## src/rtl/mux16_pkg.sv

```systemverilog
// Shared constants, FSM state type and lane decode helper for the 16:1 TDM multiplexer.
package mux16_pkg;
    localparam int LANES = 16;
    localparam int SEL_W = 4;
    localparam int CNT_W = 8;

    typedef enum logic [1:0] {
        IDLE = 2'd0,
        SEND = 2'd1,
        ACK  = 2'd2
    } state_t;

    function automatic logic [LANES-1:0] lane_onehot(input logic [SEL_W-1:0] sel);
        lane_onehot = LANES'(1) << sel;
    endfunction
endpackage

```

## src/rtl/mux_16x1_tdm_rr_pick16.sv

```systemverilog
// Combinational lane search: round-robin from last+1, or lowest index when
// MUX16_FIXED_PRIORITY_EN is defined.
module rr_pick16
    import mux16_pkg::*;
(
    input  logic [LANES-1:0] req,
    input  logic [SEL_W-1:0] last,
    output logic             found,
    output logic [SEL_W-1:0] idx
);

`ifdef MUX16_FIXED_PRIORITY_EN
    logic unused_last;
    assign unused_last = ^last;

    always_comb begin
        found = |req;
        idx   = '0;
        for (int i = LANES - 1; i >= 0; i--) begin
            if (req[i]) idx = SEL_W'(i);
        end
    end
`else
    logic [SEL_W-1:0] lane;

    // Walk the ring backwards so the closest requester after last wins; k=16 revisits last itself.
    always_comb begin
        found = |req;
        idx   = '0;
        lane  = '0;
        for (int k = LANES; k >= 1; k--) begin
            lane = last + SEL_W'(k);
            if (req[lane]) idx = lane;
        end
    end
`endif

endmodule

```

## src/rtl/mux_16x1_tdm.sv

```systemverilog
// 16-lane to 1-bit time-division multiplexer with req/ack handshake per lane and
// valid/ready on the output. Arbitration set by MUX16_FIXED_PRIORITY_EN.
module mux_16x1_tdm
    import mux16_pkg::*;
(
    input  logic             clk,
    input  logic             rst,
    input  logic [LANES-1:0] A,
    input  logic [LANES-1:0] req,
    output logic [LANES-1:0] ack,
    output logic             Y,
    output logic [SEL_W-1:0] S,
    output logic             Y_valid,
    input  logic             Y_ready,
    output logic [CNT_W-1:0] count
);

    state_t           state, state_nxt;
    logic [SEL_W-1:0] last;
    logic             pick_found;
    logic [SEL_W-1:0] pick_idx;

    rr_pick16 u_pick (
        .req   (req),
        .last  (last),
        .found (pick_found),
        .idx   (pick_idx)
    );

    always_comb begin
        state_nxt = state;
        Y_valid   = 1'b0;
        ack       = '0;
        case (state)
            IDLE: if (pick_found) state_nxt = SEND;
            SEND: begin
                Y_valid = 1'b1;
                if (Y_ready) state_nxt = ACK;
            end
            ACK: begin
                ack       = lane_onehot(S);
                state_nxt = IDLE;
            end
            default: state_nxt = IDLE;
        endcase
    end

    // Grant latches the lane in IDLE; completion bookkeeping happens on the accepting edge.
    always_ff @(posedge clk) begin
        if (rst) begin
            state <= IDLE;
            Y     <= 1'b0;
            S     <= '0;
            count <= '0;
            last  <= SEL_W'(LANES - 1);
        end else begin
            state <= state_nxt;
            if (state == IDLE && pick_found) begin
                S <= pick_idx;
                Y <= A[pick_idx];
            end
            if (state == SEND && Y_ready) begin
                count <= count + 1'b1;
                last  <= S;
            end
        end
    end

endmodule
```

## config.mk

```make
export PLATFORM = asap7
export DESIGN_NAME = mux_16x1_tdm
export DESIGN_NICKNAME = d
export VERILOG_FILES = /design/src/rtl/mux16_pkg.sv /design/src/rtl/mux_16x1_tdm_rr_pick16.sv /design/src/rtl/mux_16x1_tdm.sv
export SDC_FILE = /design/constraint.sdc
export NUM_CORES = 1
export LEC_CHECK = 0
export ABC_AREA = 1
export BUFFER_PORTS_ARGS = -buffer_cell BUFx2_ASAP7_75t_R
export CORE_MARGIN = 1
export CORE_UTILIZATION = 35
export CORNER = BC
export DETAILED_ROUTE_END_ITERATION = 6
export GPL_TIMING_DRIVEN = 1
export PLACE_DENSITY = 0.56
export SYNTH_ARGS = -nofsm -noshare
export SYNTH_HDL_FRONTEND = slang
export SYNTH_SLANG_ARGS = --single-unit
```

## constraint.sdc

```tcl
# times in ps, capacitances in fF
create_clock -name clk -period 830 [get_ports clk]
set_input_delay 0 -clock clk [delete_from_list [all_inputs] [get_ports clk]]
set_output_delay 0 -clock clk [all_outputs]
set_load 5 [all_outputs]
```

# After elaboration in Yosys (flattened, before gate mapping)
# Index checks and enable logic that the tools add are counted.
# totals
reg_bits	19
in_bits	35
output_inout_bits	30
word_cells	103
# classes
n_addsub	16
magnitude_cmp	17
eq_ne	4
shifts	1
mux	55
reduce_logical	5
# ops
op	n
4-bit by 5-bit less-than comparator with 1-bit output (second input constant)	17
1-bit binary-select mux with 4-bit select	17
4-bit two-way mux	16
4-bit adder (second input constant)	8
1-bit two-way mux	18
4-bit by 3-bit adder with 4-bit output (second input constant)	4
16-bit two-way mux	1
16-bit OR reduction	1
1-bit by 4-bit << shifter with 16-bit output (first input constant)	1
4-bit by 2-bit adder with 4-bit output (second input constant)	2
8-bit by 1-bit adder with 8-bit output (second input constant)	1
4-bit by 1-bit adder with 4-bit output (second input constant)	1
2-bit two-way mux	2
2-bit inequality test (second input constant)	2
2-bit one-hot mux with 2 select lines	1
2-bit by 1-bit equality test with 1-bit output (second input constant)	1
2-bit equality test (second input constant)	1
1-bit logical AND	2
2-bit logical NOT	1
2-bit AND reduction	1

# Depth between registers and ports, before layout
# Gate-level depths: netlist of the first run.
# logic_depth
depth_word	20
depth_mapped	25
mapped_depth_nobuf	23

# By module
# From an unflattened synthesis of the first run, not the netlist that was laid out.
# unflattened
cells_unflattened	538
area_unflattened_um2	56.016
# modules_own_cells
mod	n_inst	cells_per_inst	area_each_um2
rr_pick16	1	369	36.144
mux_16x1_tdm	1	169	19.873

# Worst setup path after synthesis of the first run
# No wires, ideal clock.
# synth_path
path_kind	reg2reg
from	register last[2]
to	register Y
arrival_ps	334.9
path_slack_ps	480.5
stages_incl_launch_ff	22
path_buffers	2
period_less_slack_ps	349.5
cell_sequence	DFFHQNx1 > BUFx5 > XOR2x2 > INVx3 > AOI21x1 > OAI21x1 > NAND2x2 > OAI21x1 > AOI21x1 > OAI21x1 > NAND2x1 > AOI21x1 > AOI21x1 > OAI21x1 > AOI21x1 > OAI21x1 > BUFx6f > NOR2x1 > OAI21x1 > NAND3x1 > AOI21x1 > AOI21x1
# synth_between
elab_chain_cells	20
word_cells_on_any_way	65
# synth_lines
element	line_no	text
start, declared	mux_16x1_tdm.sv:19	logic [SEL_W-1:0] last;
start signal, assigned	mux_16x1_tdm.sv:55	last <= SEL_W'(LANES - 1);
4-bit adder / 1-bit binary-select mux with 4-bit select (equally long branches)	mux_16x1_tdm_rr_pick16.sv:32, mux_16x1_tdm_rr_pick16.sv:33	
1-bit binary-select mux with 4-bit select / 1-bit two-way mux (equally long branches)	mux_16x1_tdm_rr_pick16.sv:33	if (req[lane]) idx = lane;
1-bit two-way mux (not written as such) / 4-bit two-way mux (equally long branches)	mux_16x1_tdm_rr_pick16.sv:33	
4-bit two-way mux (14 in a row)	mux_16x1_tdm_rr_pick16.sv:33	
4-bit two-way mux (*)	mux_16x1_tdm_rr_pick16.sv:33	
1-bit binary-select mux with 4-bit select (*)	mux_16x1_tdm.sv:60	Y <= A[pick_idx];
1-bit two-way mux (not written as such) (*)	mux_16x1_tdm.sv:60	
end signal, assigned	mux_16x1_tdm.sv:60	
end, declared	mux_16x1_tdm.sv:11	output logic Y,
# Every way passes the cells marked *; elsewhere a longest branch is shown, timed or not. The select of a mux whose other input is x is not followed.
# A chain may end at the register's enable or synchronous reset.

# Worst setup path in the final report of the first run
# layout_path
from	register last[1]
to	register Y
# Same word-level chain as after synthesis.

==> metrics.md, run 1 <==
| Metric | Value |
|---|---|
| Outcome | finished, final reports clean |
| Nets | about 640 |
| Die area | 213 sq um |
| PortBufs | between 60 and 70 |
| Placeable Area | 156 sq um |
| Vias | 4752 |
| Seq/Total Area, Yosys | 0.0997 |
| Power density cells | 5660 mW/mm^2 |
| Average wire per standard cell | just under 2 microns |
| WHS Endpoint | count[0]$_SDFFE_PP0P_ |
| Largest net degree at the start of global routing | 43 |
| Post-synthesis register bit count | 19 |
| HP Start | Y_ready |
| Resize count post-CTS | 0 |
| CP max FO | 19 |
| Reg2reg end | Y$_SDFFE_PP0P_ |
| Min Tclk post-route | 462 ps |
| Htree depth | 1 |
| Final Max Slew Viols | 0 |
| Grt ovf | 0 |
| Critical path's most frequent cell | OAI21x1 |
| Number of global-route vias before repair | between 4000 and 5000 |
| Delay of the slowest cell on the worst path | 99 ps |
| Max frequency | 2.16 GHz |
| Clock slew at reported path FFs | 16 ps |
| Initial core utilization | 0.357 |
| Slew margin rel. | 0.490 |
| Flop-to-flop setup slack | between 300 and 400 ps |
| Yosys warning count | 1 |
| Crit-path leading delay family | compound AO/OA/AOI/OAI gates |
| Post-CTS Setup Inserts | 0 |
| Final Core Density | 0.393 |
| Skew-Pair Late Insertion Delay | 38 ps |
| Sink Count | 19 |
| Synthesized instance count | 554 |
| Synth cell types | 32 |
| Total GRT Usage | 0.0774 |
| Int Power | 0.152 mW |
| RSZ-0062 raised after global routing | false |
| Max Clock Skew | 1.89 ps |
| Clk network pwr share | 0.061 |
| Peak VDD IR | 1.09 mV |
| Switching Fraction | 0.561 |
| # setup viols final | 0 |
| Drt drc | 0 |
| DIE WIDTH | about 15 microns |
| Final hold vios | 0 |
| Crit path launch type | flop |
| Grt M4 use | 0.0112 |
| R2R Path Start | last[1]$_SDFFE_PP1P_ |
| Area delta synth->final | 10.1% |
| DP HPWL | 1130 microns |
| Combinational power share | 0.800 |
| Hold depth | 4 |
| CP cell instances | INVx3 -> NAND2x1 -> AND2x4 -> INVx3 -> OAI21x1 -> INVx1 -> OAI21x1 -> NAND2x1 -> OAI21x1 -> AOI21x1 -> OAI21x1 -> AOI21x1 -> INVx2 -> AOI21x1 -> OAI21x1 -> AOI21x1 -> OAI21x1 -> AND2x2 -> OAI21x1 -> NAND3x1 -> AOI21x1 -> AOI21x1 |
| Synth Net Count | 589 |
| Placement row count | 46 |
| Crit path max-delay cell type | DFFHQNx1 |
| Clock root cell | BUFx4 |
| Buf/Inv on CP | 4 |
| Longest Clk Path Bufs | 2 |
| Worst EP arrival | a little under 500 ps |
| Max-Cap Viols | 0 |
| Layout cell share with drive strength beyond 1 | 0.266 |
| Starting DRT DRC Count | 80 |
| Setup TNS | 0 ps |
| DR vias/cell | about 6.8 |
| Leakage dissipation | approximately 36 nW |
| Worst EP required | 862 ps |
| Busiest grt layer | M2 |
| Hold_buf cts | 5 |
| N_diodes | 0 |
| Iteration count of the initial detailed-routing pass | 4 |
| First-pass GRT wire length | 2170 microns |
| Antenna-violating nets left | 0 |
| Top Ports | 65 |
| R2R cell count | 22 |
| Seq pwr share | 0.139 |
| M4 wire length | 88 microns |
| CTS tree | done |
| M2 WL | between 500 and 600 microns |
| CP Capture Type | flop |
| Hold/Removal Path Class | input pin to flop |
| WS Path Type | flop to flop |
| CTS Buf Count | 3 |
| Die height | 14.6 microns |
| Routed WL | 1340 microns |
| GR M2 Demand/Resource | 0.183 |
| Total net switching power | 0.194 mW |
| Syn Area/Cell | 0.100 sq um |
| M3 Wirelength | 665 microns |
| Syn Std Cell Area | 55.6 sq um |
| Slew @ Worst Pin | 163 ps |
| Period utilization | 0.557 |
| Final GP Congestion | between 0.6 and 0.7 |
| GR Layer Usage M3 | 0.163 |
## tightest hold or removal path: stages
cell,delay (ps)
BUFx2,11
BUFx2,15
AO21x1,15
AND3x1,12
## synth_stat cells
master    number  share of area
AND2x4         2         0.0052
XOR2x2         9          0.026
NOR3x1         2         0.0058
AOI21x1       66           0.14
INVx5          1         0.0018
BUFx5          1         0.0021
INVx2          4         0.0042
OA21x2        30          0.055
BUFx6f         6          0.016
AOI211x1       1         0.0031
NAND2x1       41          0.065
NOR2x1        60          0.094
NOR2x2         5          0.013
INVx1         95          0.075
AND3x1        16          0.025
AO21x1        47          0.074
AND2x2        20          0.031
OR2x2          1         0.0016
DFFHQNx1      19           0.10
OR3x1          1         0.0016
INVx3          3         0.0039
OAI21x1       72           0.15
OA211x2        2         0.0042
AND5x1         2         0.0042
XNOR2x2        2         0.0058
BUFx12f        2         0.0094
AND4x1        18          0.033
NAND2x2        8          0.021
NAND3x1        3         0.0087
BUFx3          2         0.0031
OR5x1          1         0.0021
BUFx2         12          0.016
## power by group through the flow
stage / combinational [mW] / clock (mW) / sequential (mW)
after floorplan: 0.259 / 0 / 0.0438
after global placement: 0.275 / 0 / 0.0493
after detailed placement: 0.277 / 0 / 0.0494
after CTS: 0.277 / 0.0214 / 0.0482
after global routing: 0.290 / 0.0222 / 0.0486
final: 0.277 / 0.0210 / 0.0483
## worst max-delay path by stage
stage / from / end / depth (start not counted)
final: last[1]$_SDFFE_PP1P_ / Y$_SDFFE_PP0P_ / 22
after global routing: last[1]$_SDFFE_PP1P_ / Y$_SDFFE_PP0P_ / 22
after detailed placement: last[1]$_SDFFE_PP1P_ / Y$_SDFFE_PP0P_ / 22
after floorplan: last[2]$_SDFFE_PP1P_ / Y$_SDFFE_PP0P_ / 21
after global placement: last[1]$_SDFFE_PP1P_ / Y$_SDFFE_PP0P_ / 22
after CTS: last[1]$_SDFFE_PP1P_ / Y$_SDFFE_PP0P_ / 22
## layout by cell type, fill, tap and decap left out, types with 2 or more instances in the layout
cell      synthesis  layout
OA21x2           30      30
OAI21x1          72      72
NAND2x2           8       8
AND2x2           20      20
NOR2x1           60      60
DFFHQNx1         19      19
AOI21x1          66      66
BUFx4             0       3
NAND2x1          41      41
NAND3x1           3       3
AND4x1           18      18
AO21x1           47      47
AND2x4            2       2
XNOR2x2           2       2
INVx2             4       4
OA211x2           2       2
NOR2x2            5       5
AND3x1           16      16
BUFx2            12      70
XOR2x2            9       9
AND5x1            2       2
INVx3             3       3
INVx1            95      95
NOR3x1            2       2
## area by class of cell
| class | count | area, sq um |
|---|---|---|
| Clock buffer | 4 | 0.379 |
| Sequential cell | 19 | 5.54 |
| Tap cell | 92 | 2.68 |
| Fill cell | 846 | 94.4 |
| Timing Repair Buffer | 70 | 5.12 |
| Multi-Input combinational cell | 409 | 42.8 |
| Inverter | 103 | 4.71 |
## sequential cells by signal, summed over array words and instances (netlist names)
register  flops
count         8
last          4
Y             1
state         2
S             4
## routing by layer
metal  up-vias  part of all wire
M7           -                 0
M3         207              0.50
M1        1925                 -
M6           0                 0
M4          38             0.066
M2        2582              0.41
M5           0             0.026
## per-stage QoR
stage	instance area, sq um	total power, mW	instances	hold WS, ps	setup WS [ps]
3_3_place_gp	60.5	0.324	688	17.1	375
3_5_place_dp	60.5	0.326	688	17.2	365
4_1_cts	61.2	0.347	697	0.855	368
5_1_grt	61.2	0.361	697	1.49	344
6_report	61.2	0.347	697	1.45	368
2_1_floorplan	55.6	0.303	554	0.00838	481
## cells by family after synthesis
family,count (synthesis),synth area share
compound gates,218,0.426
xor+xnor,11,0.0317
simple gates,180,0.312
flops,19,0.0997
buf+inv,126,0.131
No activity file was read; power rests on OpenSTA's default activity.
==> run 2, diff against run 1 <==
==> constraint.sdc (replaced) <==
# times in ps, capacitances in fF
create_clock -name clk -period 440 [get_ports clk]
set_input_delay 0 -clock clk [delete_from_list [all_inputs] [get_ports clk]]
set_output_delay 0 -clock clk [all_outputs]
set_load 5 [all_outputs]
==> metrics.md, run 2 (same netlist as run 1, synthesis figures left out) <==
| Metric | Value |
|---|---|
| Slew margin rel. | 0.775 |
| Vias | about 4600 |
| Longest Clk Path Bufs | 2 |
| Resize count post-CTS | 0 |
| Worst EP arrival | 440 ps |
| Iteration count of the initial detailed-routing pass | 4 |
| Top Ports | 65 |
| Most frequent cells in the layout | INVx1, OAI21x1, BUFx2 |
| Final Max Slew Viols | 0 |
| Outcome | finished, final reports clean |
| WS Path Type | flop to flop |
| Grt ovf | 0 |
| Layout cell share with drive strength beyond 1 | 0.276 |
| Placement row count | 46 |
| Drt drc | 0 |
| Total GRT Usage | 0.0754 |
| DR vias/cell | ~6.6 |
| Leakage dissipation | 37.4 nW |
| Peak VDD IR | between 2 and 2.5 mV |
| Setup TNS | 0 ps |
| Max reg flops | 8 |
| FILL cells | 841 |
| CTS Buf Count | 3 |
| DP HPWL | 1120 microns |
| Antenna-violating nets left | 0 |
| Total power draw | between 0.6 and 0.7 mW |
| DIE WIDTH | 14.6 microns |
| CP cell instances | BUFx6f -> NAND2x1 -> AOI21x1 -> INVx1 -> AO21x1 -> AND2x2 -> NOR2x1 -> NOR2x1 -> INVx1 -> OAI21x1 -> AOI21x1 -> INVx2 -> AOI21x1 -> OAI21x1 -> AOI21x1 -> OAI21x1 -> NOR2x1 -> OAI21x1 -> NAND2x1 -> AOI21x1 -> AOI21x1 -> AOI21x1 |
| Die area | 213 sq um |
| Max Clock Skew | 2.41 ps |
| Starting DRT DRC Count | 35 |
| Max frequency | 2.45 GHz |
| Most flops, register | count |
| Max-Cap Viols | 0 |
| Number of global-route vias before repair | 4414 |
| Sink Count | 19 |
| Clock root cell | BUFx4 |
| Area delta synth->final | 11.8% |
| Routed WL | 1300 microns |
| Min Tclk post-route | 409 ps |
| Slew @ Worst Pin | a little over 70 ps |
| Average wire per standard cell | 1.84 microns |
| Final hold vios | 0 |
| Placeable Area | 156 sq um |
| Commonest non-fill, non-tap cell in the layout | INVx1 |
| First-pass GRT wire length | 2120 microns |
| Crit path launch type | flop |
| Crit path max-delay cell type | DFFHQNx1 |
| Clock slew at reported path FFs | 18 ps |
| Die height | 14.6 microns |
| RSZ-0062 raised after global routing | false |
| Worst EP required | 471 ps |
| Largest net degree at the start of global routing | 31 |
| Hold/Removal Path Class | input pin to flop |
| # setup viols final | 0 |
| Htree depth | 1 |
| Initial core utilization | 0.357 |
| PortBufs | 64 |
| N_diodes | 0 |
| Final GP Congestion | 0.623 |
| Delay of the slowest cell on the worst path | 64 ps |
| CP max FO | 30 |
| Top Registers | count x8, S x4, last x4 |
| Nets | 649 |
| Power density cells | 10700 mW/mm^2 |
| Post-CTS Setup Inserts | 0 |
| Critical path's most frequent cell | AOI21x1 |
| CTS tree | done |
| CP Capture Type | flop |
| Period utilization | 0.929 |
| Skew-Pair Late Insertion Delay | 39 ps |
run 2: layer usage:
layer / track usage / wire length, microns / up-vias
M7: 0 / 0 / -
M6: 0 / 0 / 0
M5: 0.00916 / 22 / 0
M4: 0.0116 / 77 / 32
M3: 0.154 / 632 / 195
M2: 0.186 / 567 / 2478
M1: - / - / 1941
run 2: path summary, 6_finish.rpt:
path / startpoint / end / slack [ps] / cells after the start
max reg2reg: last[0]$_SDFFE_PP1P_ / Y$_SDFFE_PP0P_ / 31 / 22
min reg2reg: count[5]$_SDFFE_PP0P_ / count[5]$_SDFFE_PP0P_ / 47 / 2
min: A[10] / Y$_SDFFE_PP0P_ / 4 / 6
max: last[0]$_SDFFE_PP1P_ / Y$_SDFFE_PP0P_ / 31 / 22
run 2: metrics by stage:
step / std cells / area, sq um / util / setup slack [ps] / hold WS (ps)
2_1_floorplan: 554 / 55.6 / - / 90.5 / 0.00838
3_3_place_gp: 695 / 61.2 / 0.393 / 41.5 / 16.7
3_5_place_dp: 695 / 61.2 / 0.393 / 34.9 / 16.7
4_1_cts: 705 / 62.2 / 0.400 / 35.7 / 4.52
5_1_grt: 705 / 62.2 / 0.400 / 11.3 / 5.20
6_report: 705 / 62.2 / 0.400 / 31.3 / 3.82
run 2: critical path: cells and delay by family (launching register included):
kind | cells | cell delay, ps
flops | 1 | 64
simple gates | 6 | 94
compound gates | 12 | 157
buf+inv | 4 | 70
run 2: report_power, final:
part / internal, mW / total (mW) / switching [mW]
registers: 0.0767 / 0.0892 / 0.0126
clock network: 0.0316 / 0.0531 / 0.0214
logic: 0.192 / 0.523 / 0.332
run 2: final cells by class:
| type | count | area, sq um | area share |
|---|---|---|---|
| multi-input cells | 409 | 42.8 | 0.688 |
| well taps | 92 | 2.68 | 0.0432 |
| repair buffers | 78 | 5.92 | 0.0952 |
| inverters | 103 | 4.71 | 0.0758 |
| flip-flops and latches | 19 | 5.54 | 0.0891 |
| clock buffers | 4 | 0.539 | 0.00868 |
run 2: what timing repair did:
action,4_1_cts,5_1_grt
endpoints found under the setup margin,0,0
endpoints found under the hold margin,10,0
hold buffers,6,0
==> run 3, diff against run 2 <==
--- a/config.mk
+++ b/config.mk
@@ -7,12 +7,14 @@
 export LEC_CHECK = 0
 export ABC_AREA = 1
 export BUFFER_PORTS_ARGS = -buffer_cell BUFx2_ASAP7_75t_R
+export CAP_MARGIN = 20
 export CORE_MARGIN = 1
 export CORE_UTILIZATION = 35
 export CORNER = BC
 export DETAILED_ROUTE_END_ITERATION = 6
 export GPL_TIMING_DRIVEN = 1
 export PLACE_DENSITY = 0.56
+export RECOVER_POWER = 25
 export SYNTH_ARGS = -nofsm -noshare
 export SYNTH_HDL_FRONTEND = slang
 export SYNTH_SLANG_ARGS = --single-unit
==> constraint.sdc (replaced) <==
# times in ps, capacitances in fF
create_clock -name clk -period 490 [get_ports clk]
set_input_delay 0 -clock clk [delete_from_list [all_inputs] [get_ports clk]]
set_output_delay 0 -clock clk [all_outputs]
set_load 5 [all_outputs]
==> metrics.md, run 3 (same netlist as run 1, synthesis figures left out) <==
| Metric | Value |
|---|---|
| Delay of the slowest cell on the worst path | between 70 and 80 ps |
| Leakage dissipation | 37.0 nW |
| Setup WS post-layout | 60.6 ps |
| Top Registers | count x8, S x4, last x4 |
| Routed WL | 1330 microns |
| Final GP Congestion | 0.598 |
| Drt drc | 0 |
| Grt ovf | 0 |
| Nets | 647 |
| DP HPWL | 1120 microns |
| Slew @ Worst Pin | 87.8 ps |
| Critical path's most frequent cell | AOI21x1 |
| Most flops, register | count |
| WS Path Type | flop to flop |
| Worst EP arrival | 462 ps |
| Htree depth | 1 |
| Largest net degree at the start of global routing | 21 |
| Area of the multi-input gates | 42.8 sq um |
| Crit-path leading delay family | compound AO/OA/AOI/OAI gates |
| Hold/Removal Path Class | input pin to flop |
| # setup viols final | 0 |
| Vias | 4681 |
| Average wire per standard cell | between 1.5 and 2 microns |
| Post-CTS Setup Inserts | 0 |
| DR vias/cell | 6.66 |
| Min Tclk post-route | 429 ps |
| Total GRT Usage | 0.0774 |
| First-pass GRT wire length | 2170 microns |
| Period utilization | 0.876 |
| Starting DRT DRC Count | 48 |
| Power density cells | between 9000 and 10000 mW/mm^2 |
| Longest Clk Path Bufs | 2 |
| Crit path launch type | flop |
| Placed insts | 692 |
| PortBufs | 64 |
| Setup TNS | 0 ps |
| Finished Layout Cells | 703 |
| Antenna-violating nets left | 0 |
| Peak VDD IR | 1.76 mV |
| Layout cell share with drive strength beyond 1 | 0.273 |
| Setup WS pre-CTS | 60.6 ps |
| Placeable Area | 156 sq um |
| Skew-Pair Late Insertion Delay | a little under 40 ps |
| Iteration count of the initial detailed-routing pass | 4 |
| Final Cell Area | 61.9 sq um |
| Max frequency | 2.33 GHz |
| Placement row count | 46 |
| Die height | around 15 microns |
| Die area | 213 sq um |
| RSZ-0062 raised after global routing | false |
| M3 Wirelength | 656 microns |
| Clock root cell | BUFx4 |
| Total power draw | 0.597 mW |
| Clock slew at reported path FFs | 17 ps |
| Max-Cap Viols | 0 |
| CP Capture Type | flop |
| M4 wire length | between 70 and 80 microns |
| Top Ports | 65 |
| Max reg flops | 8 |
| Slew margin rel. | 0.725 |
| Most frequent cells in the layout | INVx1, OAI21x1, BUFx2 |
| DIE WIDTH | 14.6 microns |
| Resize count post-CTS | 0 |
| Outcome | finished, final reports clean |
| M2 WL | 567 microns |
| Final Max Slew Viols | 0 |
| CP max FO | 16 |
| Area delta synth->final | 11.3% |
| Initial core utilization | 0.357 |
| N_diodes | 0 |
| Commonest non-fill, non-tap cell in the layout | INVx1 |
| Hold_buf cts | 7 |
| Crit path max-delay cell type | DFFHQNx1 |
| Worst EP required | 523 ps |
| Number of global-route vias before repair | 4475 |
| Sink Count | 19 |
| Max Clock Skew | 2.24 ps |
| CP cell instances | BUFx3 -> INVx5 -> NAND2x1 -> AOI21x1 -> INVx1 -> AO21x1 -> AND2x2 -> NOR2x1 -> NOR2x1 -> INVx1 -> OAI21x1 -> AOI21x1 -> INVx2 -> AOI21x1 -> OAI21x1 -> AOI21x1 -> OAI21x1 -> AND2x2 -> OAI21x1 -> NAND3x1 -> AOI21x1 -> AOI21x1 |
| CTS Buf Count | 3 |
| FILL cells | 861 |
| Area occupied by registers | around 5.5 sq um |
| Buf/Inv on CP | 5 |
| Placed cell areas | between 60 and 70 sq um |
| CTS tree | done |
| Final hold vios | 0 |
[run 3: cell types whose count changed in the layout (fill, tap and decap cells not counted)]
cell    delta
BUFx2      +1
BUFx3      -1
BUFx6f     -2
[run 3: worst min-delay path, stage by stage]
cell,delay [ps]
BUFx2,11
AND3x1,12
OAI21x1,9
AOI21x1,8
OAI21x1,9
AOI21x1,6
[run 3: area by class of cell]
class	count	share of cell area
multi-input combinational	409	0.691
timing repair buffer	76	0.0907
sequential	19	0.0896
inverter	103	0.0761
tap	92	0.0434
clock buffer	4	0.00872
[run 3: routing by layer]
metal / vias up / part of all wire / GRT usage
M7: - / 0 / 0
M6: 0 / 0 / 0
M5: 0 / 0.021 / 0.0127
M4: 40 / 0.059 / 0.0123
M3: 189 / 0.49 / 0.159
M2: 2514 / 0.43 / 0.188
M1: 1938 / - / -
[run 3: worst paths after layout]
kind,startpoint,endpoint,slack [ps],cells past startpoint
max,last[0]$_SDFFE_PP1P_,Y$_SDFFE_PP0P_,61,22
min,A[10],Y$_SDFFE_PP0P_,3,6
max reg2reg,last[0]$_SDFFE_PP1P_,Y$_SDFFE_PP0P_,61,22
min reg2reg,count[5]$_SDFFE_PP0P_,count[5]$_SDFFE_PP0P_,46,2
[run 3: power by group]
| part | internal, mW | total (mW) | switching [mW] |
|---|---|---|---|
| combinational | 0.171 | 0.469 | 0.298 |
| clock | 0.0284 | 0.0478 | 0.0194 |
| sequential | 0.0688 | 0.0802 | 0.0113 |
| total | 0.268 | 0.597 | 0.328 |
[run 3: stage by stage]
step / util / hold WS (ps)
detailed placement: 0.391 / 16.7
global placement: 0.391 / 16.9
global route: 0.398 / 4.15
finish: 0.398 / 3.11
CTS: 0.398 / 3.23
floorplan: - / 0.00838
